## config.mk

```make
export PLATFORM = asap7
export DESIGN_NAME = tag_array_ctrl_flat
export DESIGN_NICKNAME = d
export VERILOG_FILES = /design/src/rtl/tag_array_ctrl_pkg.sv /design/src/rtl/tag_array_ctrl_if.sv /design/src/rtl/tag_array_ctrl_tag_compare.sv /design/src/rtl/tag_array_ctrl.sv /design/src/flat_wrapper.sv
export SDC_FILE = /design/constraint.sdc
export NUM_CORES = 1
export LEC_CHECK = 0
export BUFFER_PORTS_ARGS = -buffer_cell BUFx2_ASAP7_75t_R
export CAP_MARGIN = 30
export CORE_MARGIN = 1.5
export CORE_UTILIZATION = 49
export CORNER = WC
export CTS_CLUSTER_DIAMETER = 25
export DETAILED_ROUTE_END_ITERATION = 10
export PLACE_DENSITY = 0.87
export SLEW_MARGIN = 20
export SYNTH_ARGS = -nofsm -noshare
export SYNTH_HDL_FRONTEND = slang
export SYNTH_HIERARCHICAL = 1
export SYNTH_MINIMUM_KEEP_SIZE = 0
export SYNTH_SLANG_ARGS = --single-unit
```

## constraint.sdc

```tcl
# times in ps, capacitances in fF
create_clock -name clock -period 725 [get_ports clock]
set_clock_uncertainty 15 [all_clocks]
set_input_delay 72.5 -clock clock [delete_from_list [all_inputs] [get_ports clock]]
set_output_delay 72.5 -clock clock [all_outputs]
set_load 0.5 [all_outputs]
```

## src/rtl/tag_array_ctrl_pkg.sv

```systemverilog
// rtl/tag_array_ctrl_pkg.sv - shared L1 tag array types and geometry
package tag_array_ctrl_pkg;

   localparam int TAG_W  = 20;
   localparam int SETS   = 128;
   localparam int ADDR_W = $clog2(SETS);

   // One stored way: valid flag in the top bit, tag below it.
   typedef struct packed {
      logic             valid;
      logic [TAG_W-2:0] tag;
   } entry_t;

   typedef enum logic {
      INIT = 1'b0,
      RUN  = 1'b1
   } state_t;

endpackage

```

## src/rtl/tag_array_ctrl_if.sv

```systemverilog
// rtl/tag_array_ctrl_if.sv - lookup, write, response and SRAM port bundle
interface tag_array_ctrl_if #(
   parameter int SETS  = 128,
   parameter int TAG_W = 20
);
   localparam int ADDR_W = $clog2(SETS);

   logic              req_valid;
   logic              req_ready;
   logic [ADDR_W-1:0] req_set;
   logic [TAG_W-2:0]  req_tag;

   logic              resp_valid;
   logic              resp_hit;
   logic              resp_way;
   logic              resp_multihit;
   logic              resp_victim;

   logic              wr_valid;
   logic              wr_ready;
   logic [ADDR_W-1:0] wr_set;
   logic              wr_way;
   logic              wr_inv;
   logic [TAG_W-2:0]  wr_tag;

   logic              init_done;

   logic [ADDR_W-1:0]  sram_addr;
   logic               sram_en;
   logic               sram_wmode;
   logic [1:0]         sram_wmask;
   logic [2*TAG_W-1:0] sram_wdata;
   logic [2*TAG_W-1:0] sram_rdata;

   // Controller side: serves requests, owns the SRAM port.
   modport slave (
      input  req_valid, req_set, req_tag,
      input  wr_valid, wr_set, wr_way, wr_inv, wr_tag,
      input  sram_rdata,
      output req_ready, wr_ready, init_done,
      output resp_valid, resp_hit, resp_way, resp_multihit, resp_victim,
      output sram_addr, sram_en, sram_wmode, sram_wmask, sram_wdata
   );

   // Requester side, also models the SRAM macro.
   modport master (
      output req_valid, req_set, req_tag,
      output wr_valid, wr_set, wr_way, wr_inv, wr_tag,
      output sram_rdata,
      input  req_ready, wr_ready, init_done,
      input  resp_valid, resp_hit, resp_way, resp_multihit, resp_victim,
      input  sram_addr, sram_en, sram_wmode, sram_wmask, sram_wdata
   );

endinterface

```

## src/rtl/tag_array_ctrl_tag_compare.sv

```systemverilog
// rtl/tag_array_ctrl_tag_compare.sv - two-way tag match and invalid-way detect
module tag_compare #(
   parameter int TAG_W = 20
) (
   input  logic [2*TAG_W-1:0] rdata,
   input  logic [TAG_W-2:0]   tag,
   output logic               hit,
   output logic               way,
   output logic               multihit,
   output logic [1:0]         invalid
);
   import tag_array_ctrl_pkg::*;

   logic [1:0] match;

   // Per-way match against the registered lookup tag, then reduce.
   always_comb begin
      match   = '0;
      invalid = '0;
      for (int w = 0; w < 2; w++) begin
         invalid[w] = ~rdata[w*TAG_W + TAG_W-1];
         match[w]   = rdata[w*TAG_W + TAG_W-1] & (rdata[w*TAG_W +: TAG_W-1] == tag);
      end
      hit      = |match;
      way      = ~match[0] & match[1];
      multihit = &match;
   end

endmodule

```

## src/rtl/tag_array_ctrl.sv

```systemverilog
// rtl/tag_array_ctrl.sv - tag SRAM owner: clear sweep, write/lookup arbitration, compare
module tag_array_ctrl #(
   parameter int SETS  = 128,
   parameter int TAG_W = 20
) (
   input  logic             clock,
   input  logic             reset_n,
   tag_array_ctrl_if.slave  bus
);
   import tag_array_ctrl_pkg::*;

   localparam int CNT_W = $clog2(SETS);

   state_t             state_q, state_d;
   logic [CNT_W-1:0]   cnt_q, cnt_d;
   logic               rr_q, rr_d;
   logic               rv_q, rv_d;
   logic [TAG_W-2:0]   tag_q, tag_d;
   logic [TAG_W-1:0]   wr_entry;

   logic               cmp_hit;
   logic               cmp_way;
   logic               cmp_multihit;
   logic [1:0]         cmp_invalid;

   // Compare the tags returned for last cycle's lookup.
   tag_compare #(.TAG_W(TAG_W)) u_cmp (
      .rdata    (bus.sram_rdata),
      .tag      (tag_q),
      .hit      (cmp_hit),
      .way      (cmp_way),
      .multihit (cmp_multihit),
      .invalid  (cmp_invalid)
   );

   assign wr_entry = bus.wr_inv ? '0 : {1'b1, bus.wr_tag};

   // Next state, SRAM port drive and request readiness; SRAM is quiet while reset is held.
   always_comb begin
      state_d        = state_q;
      cnt_d          = cnt_q;
      rr_d           = rr_q;
      rv_d           = 1'b0;
      tag_d          = tag_q;
      bus.req_ready  = 1'b0;
      bus.wr_ready   = 1'b0;
      bus.init_done  = 1'b0;
      bus.sram_en    = 1'b0;
      bus.sram_wmode = 1'b0;
      bus.sram_wmask = 2'b00;
      bus.sram_addr  = '0;
      bus.sram_wdata = '0;
      case (state_q)
         INIT: begin
            if (reset_n) begin
               bus.sram_en    = 1'b1;
               bus.sram_wmode = 1'b1;
               bus.sram_wmask = 2'b11;
               bus.sram_addr  = cnt_q;
               cnt_d          = cnt_q + 1'b1;
               if (cnt_q == CNT_W'(SETS-1)) begin
                  state_d = RUN;
                  cnt_d   = '0;
               end
            end
         end
         RUN: begin
            bus.init_done = 1'b1;
            bus.wr_ready  = 1'b1;
            bus.req_ready = ~bus.wr_valid;
            if (bus.wr_valid) begin
               bus.sram_en    = 1'b1;
               bus.sram_wmode = 1'b1;
               bus.sram_wmask = bus.wr_way ? 2'b10 : 2'b01;
               bus.sram_addr  = bus.wr_set;
               bus.sram_wdata = {wr_entry, wr_entry};
            end else if (bus.req_valid) begin
               bus.sram_en   = 1'b1;
               bus.sram_addr = bus.req_set;
               tag_d         = bus.req_tag;
               rv_d          = 1'b1;
            end
         end
         default: state_d = INIT;
      endcase
      if (rv_q && !cmp_hit && cmp_invalid == 2'b00) begin
         rr_d = ~rr_q;
      end
   end

   // Controller state registers.
   always_ff @(posedge clock or negedge reset_n) begin
      if (!reset_n) begin
         state_q <= INIT;
         cnt_q   <= '0;
         rr_q    <= 1'b0;
         rv_q    <= 1'b0;
         tag_q   <= '0;
      end else begin
         state_q <= state_d;
         cnt_q   <= cnt_d;
         rr_q    <= rr_d;
         rv_q    <= rv_d;
         tag_q   <= tag_d;
      end
   end

   assign bus.resp_valid    = rv_q;
   assign bus.resp_hit      = rv_q & cmp_hit;
   assign bus.resp_way      = rv_q & cmp_way;
   assign bus.resp_multihit = rv_q & cmp_multihit;
   assign bus.resp_victim   = rv_q & (cmp_invalid[0] ? 1'b0 : (cmp_invalid[1] ? 1'b1 : rr_q));

endmodule

```

## src/flat_wrapper.sv

```systemverilog
// flat-port wrapper written by rule: the top's interface ports become plain ports
module tag_array_ctrl_flat import tag_array_ctrl_pkg::*;
#(
   parameter int SETS  = 128,
   parameter int TAG_W = 20
)
  (clock, reset_n, bus_req_valid, bus_req_set, bus_req_tag, bus_wr_valid, bus_wr_set, bus_wr_way, bus_wr_inv, bus_wr_tag, bus_sram_rdata, bus_req_ready, bus_wr_ready, bus_init_done, bus_resp_valid, bus_resp_hit, bus_resp_way, bus_resp_multihit, bus_resp_victim, bus_sram_addr, bus_sram_en, bus_sram_wmode, bus_sram_wmask, bus_sram_wdata);
  tag_array_ctrl_if #(.SETS(SETS), .TAG_W(TAG_W)) bus_i ();
  input  logic clock;
  input  logic reset_n;
  input wire logic [$bits(bus_i.req_valid)-1:0] bus_req_valid;
  input wire logic [$bits(bus_i.req_set)-1:0] bus_req_set;
  input wire logic [$bits(bus_i.req_tag)-1:0] bus_req_tag;
  input wire logic [$bits(bus_i.wr_valid)-1:0] bus_wr_valid;
  input wire logic [$bits(bus_i.wr_set)-1:0] bus_wr_set;
  input wire logic [$bits(bus_i.wr_way)-1:0] bus_wr_way;
  input wire logic [$bits(bus_i.wr_inv)-1:0] bus_wr_inv;
  input wire logic [$bits(bus_i.wr_tag)-1:0] bus_wr_tag;
  input wire logic [$bits(bus_i.sram_rdata)-1:0] bus_sram_rdata;
  output wire logic [$bits(bus_i.req_ready)-1:0] bus_req_ready;
  output wire logic [$bits(bus_i.wr_ready)-1:0] bus_wr_ready;
  output wire logic [$bits(bus_i.init_done)-1:0] bus_init_done;
  output wire logic [$bits(bus_i.resp_valid)-1:0] bus_resp_valid;
  output wire logic [$bits(bus_i.resp_hit)-1:0] bus_resp_hit;
  output wire logic [$bits(bus_i.resp_way)-1:0] bus_resp_way;
  output wire logic [$bits(bus_i.resp_multihit)-1:0] bus_resp_multihit;
  output wire logic [$bits(bus_i.resp_victim)-1:0] bus_resp_victim;
  output wire logic [$bits(bus_i.sram_addr)-1:0] bus_sram_addr;
  output wire logic [$bits(bus_i.sram_en)-1:0] bus_sram_en;
  output wire logic [$bits(bus_i.sram_wmode)-1:0] bus_sram_wmode;
  output wire logic [$bits(bus_i.sram_wmask)-1:0] bus_sram_wmask;
  output wire logic [$bits(bus_i.sram_wdata)-1:0] bus_sram_wdata;
  assign bus_i.req_valid = bus_req_valid;
  assign bus_i.req_set = bus_req_set;
  assign bus_i.req_tag = bus_req_tag;
  assign bus_i.wr_valid = bus_wr_valid;
  assign bus_i.wr_set = bus_wr_set;
  assign bus_i.wr_way = bus_wr_way;
  assign bus_i.wr_inv = bus_wr_inv;
  assign bus_i.wr_tag = bus_wr_tag;
  assign bus_i.sram_rdata = bus_sram_rdata;
  assign bus_req_ready = bus_i.req_ready;
  assign bus_wr_ready = bus_i.wr_ready;
  assign bus_init_done = bus_i.init_done;
  assign bus_resp_valid = bus_i.resp_valid;
  assign bus_resp_hit = bus_i.resp_hit;
  assign bus_resp_way = bus_i.resp_way;
  assign bus_resp_multihit = bus_i.resp_multihit;
  assign bus_resp_victim = bus_i.resp_victim;
  assign bus_sram_addr = bus_i.sram_addr;
  assign bus_sram_en = bus_i.sram_en;
  assign bus_sram_wmode = bus_i.sram_wmode;
  assign bus_sram_wmask = bus_i.sram_wmask;
  assign bus_sram_wdata = bus_i.sram_wdata;
  tag_array_ctrl #(.SETS(SETS), .TAG_W(TAG_W)) u_core (.clock(clock), .reset_n(reset_n), .bus(bus_i));
endmodule
```

## asap7_excerpts/config.mk

```make
# Some lines of asap7/config.mk
# A value set with ?= is a default, which the design's own settings replace.
export DONT_USE_CELLS          = *x1p*_ASAP7* *xp*_ASAP7*
export DONT_USE_CELLS          += SDF* ICG*
export IO_PLACER_H             ?= M4
export IO_PLACER_V             ?= M5
export PLACE_DENSITY ?= 0.60
export MIN_ROUTING_LAYER       ?= M2
export MIN_CLK_ROUTING_LAYER   ?= M4
export MAX_ROUTING_LAYER       ?= M7
```

## asap7_excerpts/tech.lef

```lef
# Some lines of asap7/lef/asap7_tech_1x_201209.lef
LAYER M1
  TYPE ROUTING ;
  DIRECTION VERTICAL ;
  PITCH 0.036 ;
  WIDTH 0.018 ;
END M1
LAYER M2
  TYPE ROUTING ;
  DIRECTION HORIZONTAL ;
  WIDTH 0.018 ;
  PITCH 0.045 0.036 ;
END M2
LAYER M3
  TYPE ROUTING ;
  DIRECTION VERTICAL ;
  PITCH 0.036 ;
  WIDTH 0.018 ;
END M3
LAYER M4
  TYPE ROUTING ;
  DIRECTION HORIZONTAL ;
  PITCH 0.048 ;
  WIDTH 0.024 ;
END M4
LAYER M5
  TYPE ROUTING ;
  DIRECTION VERTICAL ;
  PITCH 0.048 ;
  WIDTH 0.024 ;
END M5
LAYER M6
  TYPE ROUTING ;
  DIRECTION HORIZONTAL ;
  PITCH 0.064 ;
  WIDTH 0.032 ;
END M6
LAYER M7
  TYPE ROUTING ;
  DIRECTION VERTICAL ;
  PITCH 0.064 ;
  WIDTH 0.032 ;
  TYPE ROUTING ;
  DIRECTION VERTICAL ;
END M7
# Some lines of asap7/lef/asap7sc7p5t_28_R_1x_220121a.lef
SITE asap7sc7p5t
  CLASS CORE ;
  SIZE 0.054 BY 0.270 ;
END asap7sc7p5t
```

## asap7_excerpts/setRC.tcl

```tcl
# Some lines of asap7/setRC.tcl
# Resistance in kohm and capacitance in fF, per um of wire. Final timing uses extracted values instead.
set_layer_rc -layer M2 -resistance 4.62311E-02 -capacitance 1.84542E-01
set_layer_rc -layer M3 -resistance 3.63251E-02 -capacitance 1.53955E-01
set_layer_rc -layer M4 -resistance 2.03083E-02 -capacitance 1.89434E-01
set_layer_rc -layer M5 -resistance 1.93005E-02 -capacitance 1.71593E-01
set_layer_rc -layer M6 -resistance 1.18619E-02 -capacitance 1.76146E-01
set_layer_rc -layer M7 -resistance 1.25311E-02 -capacitance 1.47030E-01
set_wire_rc -signal -resistance 3.23151E-02 -capacitance 1.73323E-01
set_wire_rc -clock -resistance 5.13971E-02 -capacitance 1.44549E-01
```

## asap7_excerpts/cells.lib

```liberty
/* An excerpt, not the whole library; the values are those that the flow read. Cells: for some kinds
   of gate, the type with the most total area after synthesis of run 1. It also covers part of the
   worst setup path after synthesis of run 1. Delay tables are given for some arcs of that path, cut
   to the rows and columns near its slews and loads. Of an arc's conditions, only those that set its
   delay on the path are kept. Units and nominal conditions, the same in each file, are given once.
   Everything else is left out. */
/* asap7/lib/NLDM/asap7sc7p5t_INVBUF_RVT_SS_nldm_220122.lib.gz */
library (asap7sc7p5t_INVBUF_RVT_SS_nldm_211120) {
  delay_model : table_lookup;
  capacitive_load_unit (1,ff);
  leakage_power_unit : "1pW";
  time_unit : "1ps";
  voltage_unit : "1V";
  input_threshold_pct_fall : 50;
  input_threshold_pct_rise : 50;
  nom_temperature : 100;
  nom_voltage : 0.63;
  output_threshold_pct_fall : 50;
  output_threshold_pct_rise : 50;
  slew_lower_threshold_pct_fall : 10;
  slew_lower_threshold_pct_rise : 10;
  slew_upper_threshold_pct_fall : 90;
  slew_upper_threshold_pct_rise : 90;
  operating_conditions (PVT_0P63V_100C) {
    process : 1;
    temperature : 100;
    voltage : 0.63;
  }
  lu_table_template (delay_template_7x7_x1) {
    variable_1 : input_net_transition;
    variable_2 : total_output_net_capacitance;
  }
  cell (INVx1_ASAP7_75t_R) {
    area : 0.04374;
    leakage_power () {
      value : 707.158;
    }
    pin (Y) {
      direction : output;
      function : "!A";
      timing () {
        related_pin : "A";
        timing_sense : negative_unate;
        timing_type : combinational;
        cell_rise (delay_template_7x7_x1) {
          index_1 ("10, 20, 40, 80");
          index_2 ("1.44, 2.88, 5.76");
          values ( \
            "16.4251, 25.6911, 44.1006", \
            "20.0288, 29.3156, 47.7034", \
            "26.8262, 36.9058, 55.3468", \
            "36.0015, 49.924, 70.5385" \
          );
        }
      }
    }
    pin (A) {
      direction : input;
      capacitance : 0.578766;
    }
  }
}
/* asap7/lib/NLDM/asap7sc7p5t_SEQ_RVT_SS_nldm_220123.lib */
library (asap7sc7p5t_SEQ_RVT_SS_nldm_220123) {
  lu_table_template (delay_template_7x7) {
    variable_1 : input_net_transition;
    variable_2 : total_output_net_capacitance;
  }
  cell (DFFASRHQNx1_ASAP7_75t_R) {
    area : 0.37908;
    leakage_power () {
      value : 4004.39;
    }
    pin (QN) {
      direction : output;
      function : "IQN";
      timing () {
        related_pin : "CLK";
        timing_sense : non_unate;
        timing_type : rising_edge;
        cell_fall (delay_template_7x7) {
          index_1 ("5, 10");
          index_2 ("0.72, 1.44");
          values ( \
            "80.3453, 89.6984", \
            "82.1774, 91.5516" \
          );
        }
      }
    }
    pin (CLK) {
      direction : input;
      capacitance : 0.433982;
    }
    pin (D) {
      direction : input;
      capacitance : 0.527811;
    }
    pin (RESETN) {
      direction : input;
      capacitance : 0.704025;
    }
    pin (SETN) {
      direction : input;
      capacitance : 1.02641;
    }
    ff (IQN,IQNN) {
      clear : "!SETN";
      clocked_on : "CLK";
      next_state : "!D";
      preset : "!RESETN";
    }
  }
}
/* asap7/lib/NLDM/asap7sc7p5t_SIMPLE_RVT_SS_nldm_211120.lib.gz */
library (asap7sc7p5t_SIMPLE_RVT_SS_nldm_211120) {
  lu_table_template (delay_template_7x7_x1) {
    variable_1 : input_net_transition;
    variable_2 : total_output_net_capacitance;
  }
  cell (AND2x2_ASAP7_75t_R) {
    area : 0.08748;
    leakage_power () {
      value : 2258.46;
    }
    pin (Y) {
      direction : output;
      function : "(A * B)";
      timing () {
        related_pin : "B";
        timing_sense : positive_unate;
        timing_type : combinational;
        cell_rise (delay_template_7x7_x1) {
          index_1 ("10, 20, 40");
          index_2 ("1.44, 2.88");
          values ( \
            "29.6422, 35.3243", \
            "32.8624, 38.5289", \
            "39.1545, 44.7979" \
          );
        }
      }
    }
    pin (A) {
      direction : input;
      capacitance : 0.447496;
    }
    pin (B) {
      direction : input;
      capacitance : 0.490388;
    }
  }
  cell (AND3x2_ASAP7_75t_R) {
    area : 0.10206;
    pin (Y) {
      direction : output;
      function : "(A * B * C)";
      timing () {
        related_pin : "A";
        timing_sense : positive_unate;
        timing_type : combinational;
        cell_rise (delay_template_7x7_x1) {
          index_1 ("20, 40");
          index_2 ("1.44, 2.88");
          values ( \
            "43.343, 49.9639", \
            "49.6849, 56.2925" \
          );
        }
      }
    }
    pin (A) {
      direction : input;
      capacitance : 0.548068;
    }
    pin (B) {
      direction : input;
      capacitance : 0.509482;
    }
    pin (C) {
      direction : input;
      capacitance : 0.542222;
    }
  }
  cell (AND4x1_ASAP7_75t_R) {
    area : 0.10206;
    pin (Y) {
      direction : output;
      function : "(A * B * C * D)";
      timing () {
        related_pin : "D";
        timing_sense : positive_unate;
        timing_type : combinational;
        cell_rise (delay_template_7x7_x1) {
          index_1 ("10, 20, 40");
          index_2 ("0.72, 1.44");
          values ( \
            "44.5257, 51.027", \
            "46.4281, 52.9465", \
            "49.7909, 56.275" \
          );
        }
      }
    }
    pin (A) {
      direction : input;
      capacitance : 0.553061;
    }
    pin (B) {
      direction : input;
      capacitance : 0.510941;
    }
    pin (C) {
      direction : input;
      capacitance : 0.507309;
    }
    pin (D) {
      direction : input;
      capacitance : 0.526481;
    }
  }
  cell (XNOR2x1_ASAP7_75t_R) {
    area : 0.17496;
    pin (Y) {
      direction : output;
      function : "(A * B) + (!A * !B)";
      timing () {
        related_pin : "A";
        timing_sense : positive_unate;
        timing_type : combinational;
        when : "B";
        cell_rise (delay_template_7x7_x1) {
          index_1 ("40, 80, 160");
          index_2 ("0.72, 1.44");
          values ( \
            "38.2781, 41.4944", \
            "47.9621, 51.3256", \
            "61.6321, 65.2387" \
          );
        }
      }
    }
    pin (A) {
      direction : input;
      capacitance : 1.3931;
    }
    pin (B) {
      direction : input;
      capacitance : 1.40192;
    }
  }
  cell (XNOR2x2_ASAP7_75t_R) {
    area : 0.16038;
    leakage_power () {
      value : 3279.96;
    }
    pin (Y) {
      direction : output;
      function : "(A * B) + (!A * !B)";
    }
    pin (A) {
      direction : input;
      capacitance : 0.902191;
    }
    pin (B) {
      direction : input;
      capacitance : 0.858791;
    }
  }
}
```

## Yosys cells after proc, flatten, opt, wreduce, memory -nomap -nowiden

Cells that the tools add are included.

| word-level totals | value |
|---|---|
| register bits | 29 |
| output and inout port bits | 59 |

| operators by class | value |
|---|---|
| add/sub/neg operators | 1 |
| equality and inequality tests | 3 |
| muxes and demuxes | 27 |
| bitwise logic cells | 13 |
| reductions and logical operators | 8 |

Operator list:

| operator | number |
|---|---|
| $mux W40 | 2 |
| $eq A19 B19 Y1 | 2 |
| $mux W7 | 4 |
| $mux W20 | 1 |
| $pmux W7 S2 | 1 |
| $mux W1 | 13 |
| $add A7 B1 Y7 const B | 1 |
| $and A1 B1 Y1 | 7 |
| $eq A7 B7 Y1 const B | 1 |
| $mux W2 | 3 |
| $not A1 Y1 | 6 |
| $pmux W1 S2 | 2 |
| $pmux W2 S2 | 1 |
| $reduce_and A2 Y1 | 2 |
| $reduce_and A3 Y1 | 1 |
| $logic_and A1 B1 Y1 | 2 |
| $logic_not A2 Y1 | 1 |
| $reduce_or A2 Y1 | 1 |
| $logic_not A1 Y1 | 1 |

## Longest topological paths before layout

Gate-level depths: netlist of run 1.

| depth | value |
|---|---|
| depth in word-level cells | 6 |
| mapped depth | 8 |
| mapped depth without buffers | 8 |

## Cells and area by module

The synthesis of run 1 kept the hierarchy.

By module, submodules not included:

| module | instances | cells an instance | area each (µm²) | sequential area each (µm²) |
|---|---|---|---|---|
| tag_array_ctrl | 1 | 192 | 25.005 | 10.993 |
| tag_compare | 1 | 75 | 8.661 | 0.000 |

## Worst setup path after synthesis of run 1

OpenSTA, ideal clock, no wires.

| path | value |
|---|---|
| kind | reg-to-output |
| from | reg u_core.tag_q[10] |
| to | out bus_resp_multihit |
| data arrival time | 402.4 ps |
| slack | 235.2 ps |
| cell stages (with the launch flop) | 8 |
| path buffers | 0 |
| cell sequence | DFFASRHQNx1 > INVx1 > XNOR2x1 > AND4x1 > AND5x1 > AND5x1 > AND3x2 > AND2x2 |

| between the ends | value |
|---|---|
| word-level cells in the longest chain between the ends | 4 |

RTL lines:

| element | line | source |
|---|---|---|
| start: declaration | tag_array_ctrl.sv:18 | `logic [TAG_W-2:0] tag_q, tag_d;` |
| start signal: assignment | tag_array_ctrl.sv:104 | `tag_q <= tag_d;` |
| $eq A19 B19 Y1 | tag_array_ctrl_tag_compare.sv:22 | `match[w] = rdata[w*TAG_W + TAG_W-1] & (rdata[w*TAG_W +: TAG_W-1] == tag);` |
| $and A1 B1 Y1 | tag_array_ctrl_tag_compare.sv:22 |  |
| $reduce_and A2 Y1 * | tag_array_ctrl_tag_compare.sv:26 | `multihit = &match;` |
| named net u_core.cmp_multihit | tag_array_ctrl.sv:23 | `logic cmp_multihit;` |
| $and A1 B1 Y1 * | tag_array_ctrl.sv:111 | `assign bus.resp_multihit = rv_q & cmp_multihit;` |
| end: declaration | flat_wrapper.sv:26 | `output wire logic [$bits(bus_i.resp_multihit)-1:0] bus_resp_multihit;` |

Mark *: on every way through the listed nets, which the timed path passes. The rest lies on a longest branch.

## Final worst setup path of run 1

| path | value |
|---|---|
| from | reg u_core.state_q |
| to | out bus_sram_addr[2] |

| between the ends | value |
|---|---|
| word-level cells in the longest chain between the ends | 2 |

RTL lines:

| element | line | source |
|---|---|---|
| start: declaration | tag_array_ctrl.sv:14 | `state_t state_q, state_d;` |
| start signal: assignment | tag_array_ctrl.sv:100 | `state_q <= state_d;` |
| $not A1 Y1 (no source line) | - |  |
| $pmux W7 S2 * | tag_array_ctrl.sv:53 | `case (state_q)` |
| end: declaration | flat_wrapper.sv:28 | `output wire logic [$bits(bus_i.sram_addr)-1:0] bus_sram_addr;` |

Every way passes the cells marked *; elsewhere a longest branch is shown, timed or not.

## Cells and area after synthesis of run 1, for the excerpt's cell types

Instances and area:

| cell type | number | area (µm²) |
|---|---|---|
| DFFASRHQNx1 | 29 | 10.993 |
| XNOR2x2 | 24 | 3.849 |
| AND2x2 | 26 | 2.274 |
| INVx1 | 50 | 2.187 |
| XNOR2x1 | 7 | 1.225 |
| AND4x1 | 8 | 0.816 |
| AND3x2 | 1 | 0.102 |
| other types (27) | 122 | 12.218 |
| all cells | 267 | 33.665 |

## Slew, load and delay along the worst setup path after synthesis of run 1

OpenSTA, ideal clock, no wires.

| start of the path | value |
|---|---|
| kind | reg-to-output |
| clock arrival at the launching flip-flop | 0.0 ps |

Arc by arc:

| cell type | timing arc | transitions | input slew (ps) | fanout | output load (fF) | cell delay (ps) | output arrival (ps) |
|---|---|---|---|---|---|---|---|
| DFFASRHQNx1 | CLK -> QN | rise -> fall | 0.0 | 1 | 0.58 | 76.7 | 76.7 |
| INVx1 | A -> Y | fall -> rise | 33.1 | 4 | 3.60 | 38.9 | 115.5 |
| XNOR2x1 | A -> Y | rise -> rise | 57.3 | 1 | 0.53 | 41.6 | 157.1 |
| AND4x1 | D -> Y | rise -> rise | 27.3 | 1 | 0.47 | 45.4 | 202.5 |
| AND5x1 | E -> Y | rise -> rise | 19.6 | 1 | 0.47 | 60.1 | 262.6 |
| AND5x1 | E -> Y | rise -> rise | 22.0 | 3 | 1.54 | 67.5 | 330.1 |
| AND3x2 | A -> Y | rise -> rise | 36.7 | 1 | 0.49 | 44.3 | 374.4 |
| AND2x2 | B -> Y | rise -> rise | 16.3 | 1 | 0.50 | 28.0 | 402.3 |

| end of the path | value |
|---|---|
| data arrival time | 402.3 ps |
| data required time | 637.5 ps |
| slack | 235.2 ps |

==> results.ini, run 1 <==
[detailed_routing]
routed_via_density = 6.17
wl_m4_um = 131
drt-total-wl_um = 962
postRouteAntennaNets = 0
routed.top_layer = M5
dr_wl_m3_um = 406
drt_iter0_markers = 58
wl_per_cell_um = 1.97
first_pass_iters = 4
drc = 0
wl_m2_um = 318
num_vias = 3010

[sta]
timing.final.crit_share = 0.857
fmax_mhz = 1610
hold_viol = 0
setup_violations = 0
fin_tns_setup_ps = 0
grt_setup_unrepaired = no
slew_headroom = 0.321
slew_viol_final = 0
holdWs_ps = 8.81
finalWorstSetupSlack_ps = 104
tightest_slew_ps = 217
layout_min_cycle_time_ps = 621

[logic_synthesis]
synth_warnings = 34
synth_cell_types = 34
synth_compound_area_frac = 0.179
synth_seq_cells = 29
syn-cell-area_um2 = 33.7
synth_comb_area_leader = simple AND/OR/NAND/NOR gates
synthCells = 267
synth-xor-area-share = 0.151
synth-seq-area-share = 0.327
synth-simple-area-share = 0.199
synth-adder-area-share = 0
syn_avg_cell_area_um2 = 0.126

[floorplan]
die_area_um2 = 127
coreArea_um2 = 66.9
fp.dieH_um = 11.3
fp-row-count = 30
start_util = 0.503
io_pins = 157
die_x_um = 11.3

[global_route]
grt_pass1_wl_um = 1400
grt_use_total = 0.0886
overflow = 0
grt_max_degree = 33
grt_pass1_vias = 2913

[power]
swShare = 0.321
cell_internal_pwr_mw = 0.0676
power_frac_comb = 0.420
p_sw_mw = 0.0322
p_seq_frac = 0.346
p_leak_nw = 508
power_per_cell_area_nw_per_um2 = 2170
clock_power_share = 0.235
peakVddDrop_v = 0.000609

[place]
pre_cts_slack_ps = 194
dpl.hpwl_um = 825
numPortBuffers = 156
gp_congestion = 0.557

[worst_setup_path]
crit_buf_inv = 2
critPathRequiredTime_ps = 638
crit_path_end_kind = output port
cp_max_fo = 21
slowest_delay_ps = 131
start_kind = register
cpMaxStageDelayCell = DFFASRHQNx1
crit_path_cell_trace = NOR2x2 > NAND2x2 > INVx2 > AO222x2 > BUFx2
crit_family = simple AND/OR/NAND/NOR gates
path_class = register to output port
arrival_ps = 534

[run_status]
status = finished, final reports clean

[clock_tree]
post_cts_resized = 0
htreeDepth = 2
holdBufCountCts = 0
cts.path.max_buffers = 2
cts-root-buf = BUFx2
postCtsSetupRepairBufs = 0
clock-sinks = 29
numCtsBuffers = 5
path_clk_slew_ps = 45
clkLatencyLatePin_ps = 75
cts_tree = done

[finish]
fillers = 402
final_cell_mix = BUFx2 (162), INVx1 (50), DFFASRHQNx1 (29), TIEHIx1 (29), AND2x2 (26)
area_delta_synth_final_pct = 37.2
area.sequential_um2 = 11.0
layout-drive-gt1-share = 0.558
final_nets = 525
multi_input_area_um2 = 17.8
layout_commonest_cell = BUFx2
num_antenna_cells = 0

[flow_run]
drv_cap = 0

[min_path]
hold_class = input port to register

==> cell families (layout without fill, tap and decap cells) <==
logic type                Yosys count  after routing
AOI/OAI and AO/OA                  51             51
xor gates and xnor gates           31             31
buffers and inverters              83            216
DFF                                29             29
other                               1             29
and+or+nand+nor                    72             72
==> Yosys cell counts <==
master       instances  area share
INVx1               50       0.065
DFFASRHQNx1         29        0.33
AND2x2              26       0.068
BUFx2               26       0.056
AO21x1              24       0.062
XNOR2x2             24        0.11
AND3x1              19       0.049
AND4x1               8       0.024
AOI22x1              8       0.035
XNOR2x1              7       0.036
AO222x2              6       0.031
OA21x2               5       0.015
NAND2x1              4       0.010
BUFx6f               3       0.013
OA22x2               3       0.013
OR3x1                3      0.0078
AND5x1               2      0.0069
BUFx3                2      0.0052
INVx2                2      0.0035
OR4x1                2      0.0061
AND3x2               1      0.0030
AO221x1              1      0.0043
NAND2x2              1      0.0043
NOR2x1               1      0.0026
NOR2x2               1      0.0043
OA211x2              1      0.0035
OA222x2              1      0.0052
OA31x2               1      0.0065
OAI21x1              1      0.0035
OR2x2                1      0.0026
OR2x4                1      0.0035
OR3x2                1      0.0030
OR5x1                1      0.0035
TIEHIx1              1      0.0013
==> cell type report <==
type                       instances  area share
clock buffer                       7      0.0133
multi-input combinational        154       0.386
tap                               60      0.0379
clock inverter                     1     0.00158
tie                               29      0.0275
sequential                        29       0.238
inverter                          52      0.0499
timing repair buffer             156       0.246
==> metal layers <==
| layer | global-route usage | vias to the layer above |
|---|---|---|
| M6 | 0 | 0 |
| M7 | 0 | - |
| M4 | 0.0523 | 98 |
| M3 | 0.163 | 269 |
| M1 | - | 1135 |
| M5 | 0.0508 | 0 |
| M2 | 0.172 | 1508 |
==> path summary, 6_finish.rpt <==
path	endpoint	cells after the start	from	slack (ps)
max	bus_sram_addr[2]	5	u_core/state_q	104
max in group asynchronous	u_core/tag_q[8]	1	reset_n	626
min reg2reg	u_core/state_q	2	u_core/cnt_q[6]	91
min	u_core/tag_q[5]	2	bus_req_tag[5]	9
max reg2reg	u_core/rr_q	8	u_core/tag_q[10]	227
min in group asynchronous	u_core/cnt_q[6]	1	reset_n	14
==> power by group through the flow <==
stage / combinational (mW) / sequential [mW] / clock (mW)
floorplan: 0.0291 / 0.0354 / 0
global placement: 0.0416 / 0.0355 / 0
detailed placement: 0.0419 / 0.0356 / 0
CTS: 0.0421 / 0.0347 / 0.0235
global route: 0.0441 / 0.0349 / 0.0249
finish: 0.0421 / 0.0347 / 0.0236
==> sequential cells by signal, indices dropped and copies added (netlist names) <==
| signal | flops |
|---|---|
| u_core/tag_q | 19 |
| u_core/cnt_q | 7 |
| u_core/rr_q | 1 |
| u_core/state_q | 1 |
| u_core/bus.resp_valid | 1 |
==> stage by stage <==
step | total power, mW | utilization | cell area (µm²) | cells
finish | 0.100 | 0.690 | 46.2 | 488
global route | 0.104 | 0.690 | 46.2 | 488
CTS | 0.100 | 0.690 | 46.2 | 488
detailed placement | 0.0774 | 0.680 | 45.5 | 480
global placement | 0.0770 | 0.680 | 45.5 | 480
floorplan | 0.0645 | - | 34.9 | 295
No activity file was read; power rests on OpenSTA's default activity.
==> inputs of run 2 (changes only) <==
RECOVER_POWER = 100   (was default)
==> run 2 against run 1 <==
Against the previous run: sequential power is essentially flat; largest power group unchanged; utilization is essentially flat; worst setup slack lost 16 ps; via count is the same; flip-flop and latch count is the same; clock power is essentially flat; register-to-register slack is essentially flat; non-clock buffer count is the same; first-iteration DRC count is the same.
==> results.ini, run 2 (same netlist as run 1, synthesis figures left out) <==
[worst_setup_path]
rrSetupSlack_ps = 227  ; about the same
path_class = register to output port
start_kind = register
arrival_ps = 550  ; +16 ps
critPathRequiredTime_ps = 638  ; about the same
cp_max_fo = 21  ; unchanged
crit_path_end_kind = output port

[finish]
multi_input_area_um2 = 17.8  ; unchanged
fin_area_um2 = 46.2  ; about the same
fillers = 402  ; unchanged
reg_top3 = u_core/tag_q (19), u_core/cnt_q (7)
layout-drive-gt1-share = 0.554  ; -0.00467
num_antenna_cells = 0  ; unchanged
area_delta_synth_final_pct = 37.1  ; about the same
final_cell_mix = BUFx2 (162), INVx1 (52), DFFASRHQNx1 (29), TIEHIx1 (29), AND2x2 (26)
regMostFlops = u_core/tag_q
largest_register_ffs = 19  ; unchanged
layout_commonest_cell = BUFx2
final_nets = 525  ; unchanged
area.sequential_um2 = 11.0  ; unchanged

[clock_tree]
clock-sinks = 29  ; unchanged
numCtsBuffers = 5  ; unchanged
cts.path.max_buffers = 2  ; unchanged
path_clk_slew_ps = 45  ; about the same
cts-root-buf = BUFx2
holdBufCountCts = 0  ; unchanged
post_cts_resized = 0  ; unchanged
cts_tree = done
clkLatencyLatePin_ps = 75  ; about the same
postCtsSetupRepairBufs = 0  ; unchanged
htreeDepth = 2  ; unchanged

[floorplan]
die_x_um = 11.3  ; unchanged
io_pins = 157  ; unchanged
die_area_um2 = 127  ; unchanged
start_util = 0.503  ; unchanged
coreArea_um2 = 66.9  ; unchanged
fp.dieH_um = 11.3  ; unchanged
fp-row-count = 30  ; unchanged

[place]
gp_congestion = 0.557  ; unchanged
numPortBuffers = 156  ; unchanged
place_area_um2 = 45.5  ; unchanged
dpl.hpwl_um = 825  ; unchanged

[detailed_routing]
drc = 0  ; unchanged
postRouteAntennaNets = 0  ; unchanged
wl_per_cell_um = 1.97  ; unchanged
routed_via_density = 6.17  ; unchanged
num_vias = 3010  ; unchanged
drt-total-wl_um = 962  ; unchanged
drt_iter0_markers = 58  ; unchanged
first_pass_iters = 4  ; unchanged

[global_route]
overflow = 0  ; unchanged
grt_max_degree = 33  ; unchanged
grt_pass1_vias = 2913  ; unchanged
grt_pass1_wl_um = 1400  ; unchanged
grt_use_total = 0.0886  ; unchanged

[sta]
slew_viol_final = 0  ; unchanged
fmax_mhz = 1570  ; -2.6%
slew_headroom = 0.321  ; about the same
grt_setup_unrepaired = no
tightest_slew_ps = 217  ; +0.0182 ps
timing.final.crit_share = 0.880  ; +0.0225
layout_min_cycle_time_ps = 638  ; +16.3 ps
setup_violations = 0  ; unchanged
hold_viol = 0  ; unchanged
holdWs_ps = 8.81  ; unchanged
fin_tns_setup_ps = 0  ; unchanged

[power]
peakVddDrop_v = 0.000609  ; about the same
p_leak_nw = 507  ; -0.20%
power_mw = 0.100  ; about the same
power_per_cell_area_nw_per_um2 = 2170  ; about the same

[run_status]
status = finished, final reports clean

[min_path]
hold_class = input port to register

[flow_run]
drv_cap = 0  ; unchanged

[run 2: final timing paths]
check / startpoint / end / cells past startpoint
setup reg to reg: u_core/tag_q[10] / u_core/rr_q / 8
setup / recovery: u_core/state_q / bus_sram_addr[2] / 5
min in group asynchronous: reset_n / u_core/cnt_q[6] / 1
max in group asynchronous: reset_n / u_core/tag_q[8] / 1
hold / removal: bus_req_tag[5] / u_core/tag_q[5] / 2
hold reg to reg: u_core/cnt_q[6] / u_core/state_q / 2
[run 2: metrics by stage]
step,std cells,util,worst slack [ps]
final,488,0.690,87.3
after global routing,488,0.690,57.5
after CTS,488,0.690,103
after detailed placement,480,0.680,194
after global placement,480,0.680,202
after floorplan,295,-,235
[run 2: worst max-delay path, stage by stage, from the launching register on]
cell	delay, ps
DFFASRHQNx1	127
NOR2x2	78
NAND2x2	87
INVx1	70
AO222x2	78
BUFx2	31
[run 2: routing by layer]
layer / routed length [µm] / track usage / up-vias
M1: - / - / 1135
M2: 318 / 0.172 / 1508
M3: 406 / 0.163 / 269
M4: 131 / 0.0523 / 98
M5: 106 / 0.0508 / 0
M6: 0 / 0 / 0
M7: 0 / 0 / -
[run 2: where the power goes]
part	internal [mW]	switching (mW)	total (mW)
Combinational	0.0235	0.0182	0.0421
Sequential	0.0335	0.00110	0.0347
Clock	0.0106	0.0130	0.0236
Total	0.0676	0.0322	0.100
[run 2: final cells by class]
cell class,count,share of cell area
multi-input combinational,154,0.386
timing repair buffer,156,0.246
sequential,29,0.238
inverter,52,0.0493
tap,60,0.0379
tie,29,0.0275
clock buffer,7,0.0133
clock inverter,1,0.00158
==> inputs of run 3 (changes only) <==
PLACE_DENSITY = 0.89   (was 0.87)
==> run 3 against run 2 <==
Against the previous run: clock-buffer cell count increased by 1; via count increased by 1.6%; combinational power increased by 1%.
==> results.ini, run 3 (same netlist as run 1, synthesis figures left out) <==
[run_status]
status = finished, final reports clean

[place]
gp_congestion = 0.563  ; +1.1%
numPortBuffers = 156  ; unchanged
pre_cts_slack_ps = 190  ; -4.43 ps
dp.cells = 480  ; unchanged
dpl.hpwl_um = 859  ; +4.0%

[clock_tree]
numCtsBuffers = 5  ; unchanged
path_clk_slew_ps = 46  ; about the same
cts_tree = done
post_cts_resized = 0  ; unchanged
cts.path.max_buffers = 2  ; unchanged
cts-root-buf = BUFx2
holdBufCountCts = 0  ; unchanged
htreeDepth = 2  ; unchanged
clock-sinks = 29  ; unchanged
postCtsSetupRepairBufs = 0  ; unchanged
clkLatencyLatePin_ps = 75  ; about the same

[finish]
layout_commonest_cell = BUFx2
layout-drive-gt1-share = 0.554  ; unchanged
regMostFlops = u_core/tag_q
largest_register_ffs = 19  ; unchanged
area_delta_synth_final_pct = 37.8
num_antenna_cells = 0  ; unchanged
reg_top3 = u_core/tag_q (19), u_core/cnt_q (7)
final_cell_mix = BUFx2 (161), INVx1 (52), DFFASRHQNx1 (29), TIEHIx1 (29), AND2x2 (26)
fin_util = 0.693  ; +0.00349
stdcell_count = 488  ; unchanged
final_nets = 525  ; unchanged
fillers = 362  ; -10%

[floorplan]
fp.dieH_um = 11.3  ; unchanged
coreArea_um2 = 66.9  ; unchanged
die_x_um = 11.3  ; unchanged
start_util = 0.503  ; unchanged
io_pins = 157  ; unchanged
die_area_um2 = 127  ; unchanged
fp-row-count = 30  ; unchanged

[worst_setup_path]
crit_path_end_kind = output port
cp_max_fo = 21  ; unchanged
arrival_ps = 549  ; about the same
path_class = register to output port
critPathRequiredTime_ps = 638  ; about the same
start_kind = register

[detailed_routing]
drc = 0  ; unchanged
first_pass_iters = 3  ; -1
num_vias = 3059  ; +1.6%
postRouteAntennaNets = 0  ; unchanged
drt-total-wl_um = 997  ; +3.6%
wl_per_cell_um = 2.04  ; +3.6%
drt_iter0_markers = 51  ; -12%
routed_via_density = 6.27  ; +1.6%

[sta]
tightest_slew_ps = 220  ; +2.36 ps
slew_headroom = 0.313  ; -0.00736
slew_viol_final = 0  ; unchanged
finalWorstSetupSlack_ps = 88.3  ; +0.977 ps
timing.final.crit_share = 0.878  ; -0.00135
grt_setup_unrepaired = no
setup_violations = 0  ; unchanged
hold_viol = 0  ; unchanged
fmax_mhz = 1570  ; +0.15%
fin_tns_setup_ps = 0  ; unchanged
layout_min_cycle_time_ps = 637  ; -0.977 ps

[global_route]
grt_use_total = 0.0929  ; +0.00432
grt_pass1_vias = 3068  ; +5.3%
grt_pass1_wl_um = 1500  ; +6.7%
grt_max_degree = 33  ; unchanged
overflow = 0  ; unchanged

[power]
peakVddDrop_v = 0.000840  ; +38%
p_leak_nw = 513  ; +1.1%
power_per_cell_area_nw_per_um2 = 2310  ; +6.4%
power_mw = 0.107  ; +6.9%

[min_path]
hold_class = input port to register

[flow_run]
drv_cap = 0  ; unchanged

run 3: changes by cell type in the layout (fill, tap and decap cells not counted):
cell    before  now
BUFx8        1    2
BUFx2      162  161
INVx3        1    0
BUFx10       0    1
run 3: layer usage:
layer / part of all wire / track usage / vias to the layer above / routed length (µm)
M1: - / - / 1135 / -
M4: 0.14 / 0.0562 / 90 / 143
M2: 0.32 / 0.177 / 1563 / 323
M6: 0 / 0 / 0 / 0
M5: 0.097 / 0.0445 / 0 / 97
M3: 0.43 / 0.179 / 271 / 431
M7: 0 / 0 / - / 0
run 3: metrics by stage:
step / area [µm²] / hold slack, ps
CTS: 46.4 / 7.95
global placement: 45.5 / 87.4
global route: 46.4 / 2.33
finish: 46.4 / 8.33
floorplan: 34.9 / 29.3
detailed placement: 45.5 / 89.4
run 3: power by group:
| part | switching (mW) | internal [mW] |
|---|---|---|
| sequential | 0.00113 | 0.0335 |
| clock | 0.0129 | 0.0172 |
| combinational | 0.0185 | 0.0235 |
run 3: path summary, 6_finish.rpt:
kind	from	depth (start not counted)	to	slack [ps]
hold reg to reg	u_core/cnt_q[6]	2	u_core/state_q	88
min in group asynchronous	reset_n	1	u_core/cnt_q[6]	16
setup reg to reg	u_core/tag_q[10]	8	u_core/rr_q	221
hold / removal	bus_req_tag[5]	2	u_core/tag_q[5]	8
max in group asynchronous	reset_n	1	u_core/bus.resp_valid	626
setup / recovery	u_core/state_q	5	bus_sram_addr[5]	88
run 3: cell type report:
| type | instances | area, µm² | area share |
|---|---|---|---|
| multi-input cells | 154 | 17.8 | 0.384 |
| repair buffers | 156 | 11.4 | 0.245 |
| flip-flops and latches | 29 | 11.0 | 0.237 |
| inverters | 52 | 2.27 | 0.0490 |
| well taps | 60 | 1.75 | 0.0377 |
| tie cells | 29 | 1.27 | 0.0273 |
| clock buffers | 8 | 0.919 | 0.0198 |
run 3: critical path, stage by stage, from the launching register on:
cell and delay, ps:
DFFASRHQNx1 127, NOR2x2 78, NAND2x2 86, INVx1 71
AO222x2 78, BUFx2 31
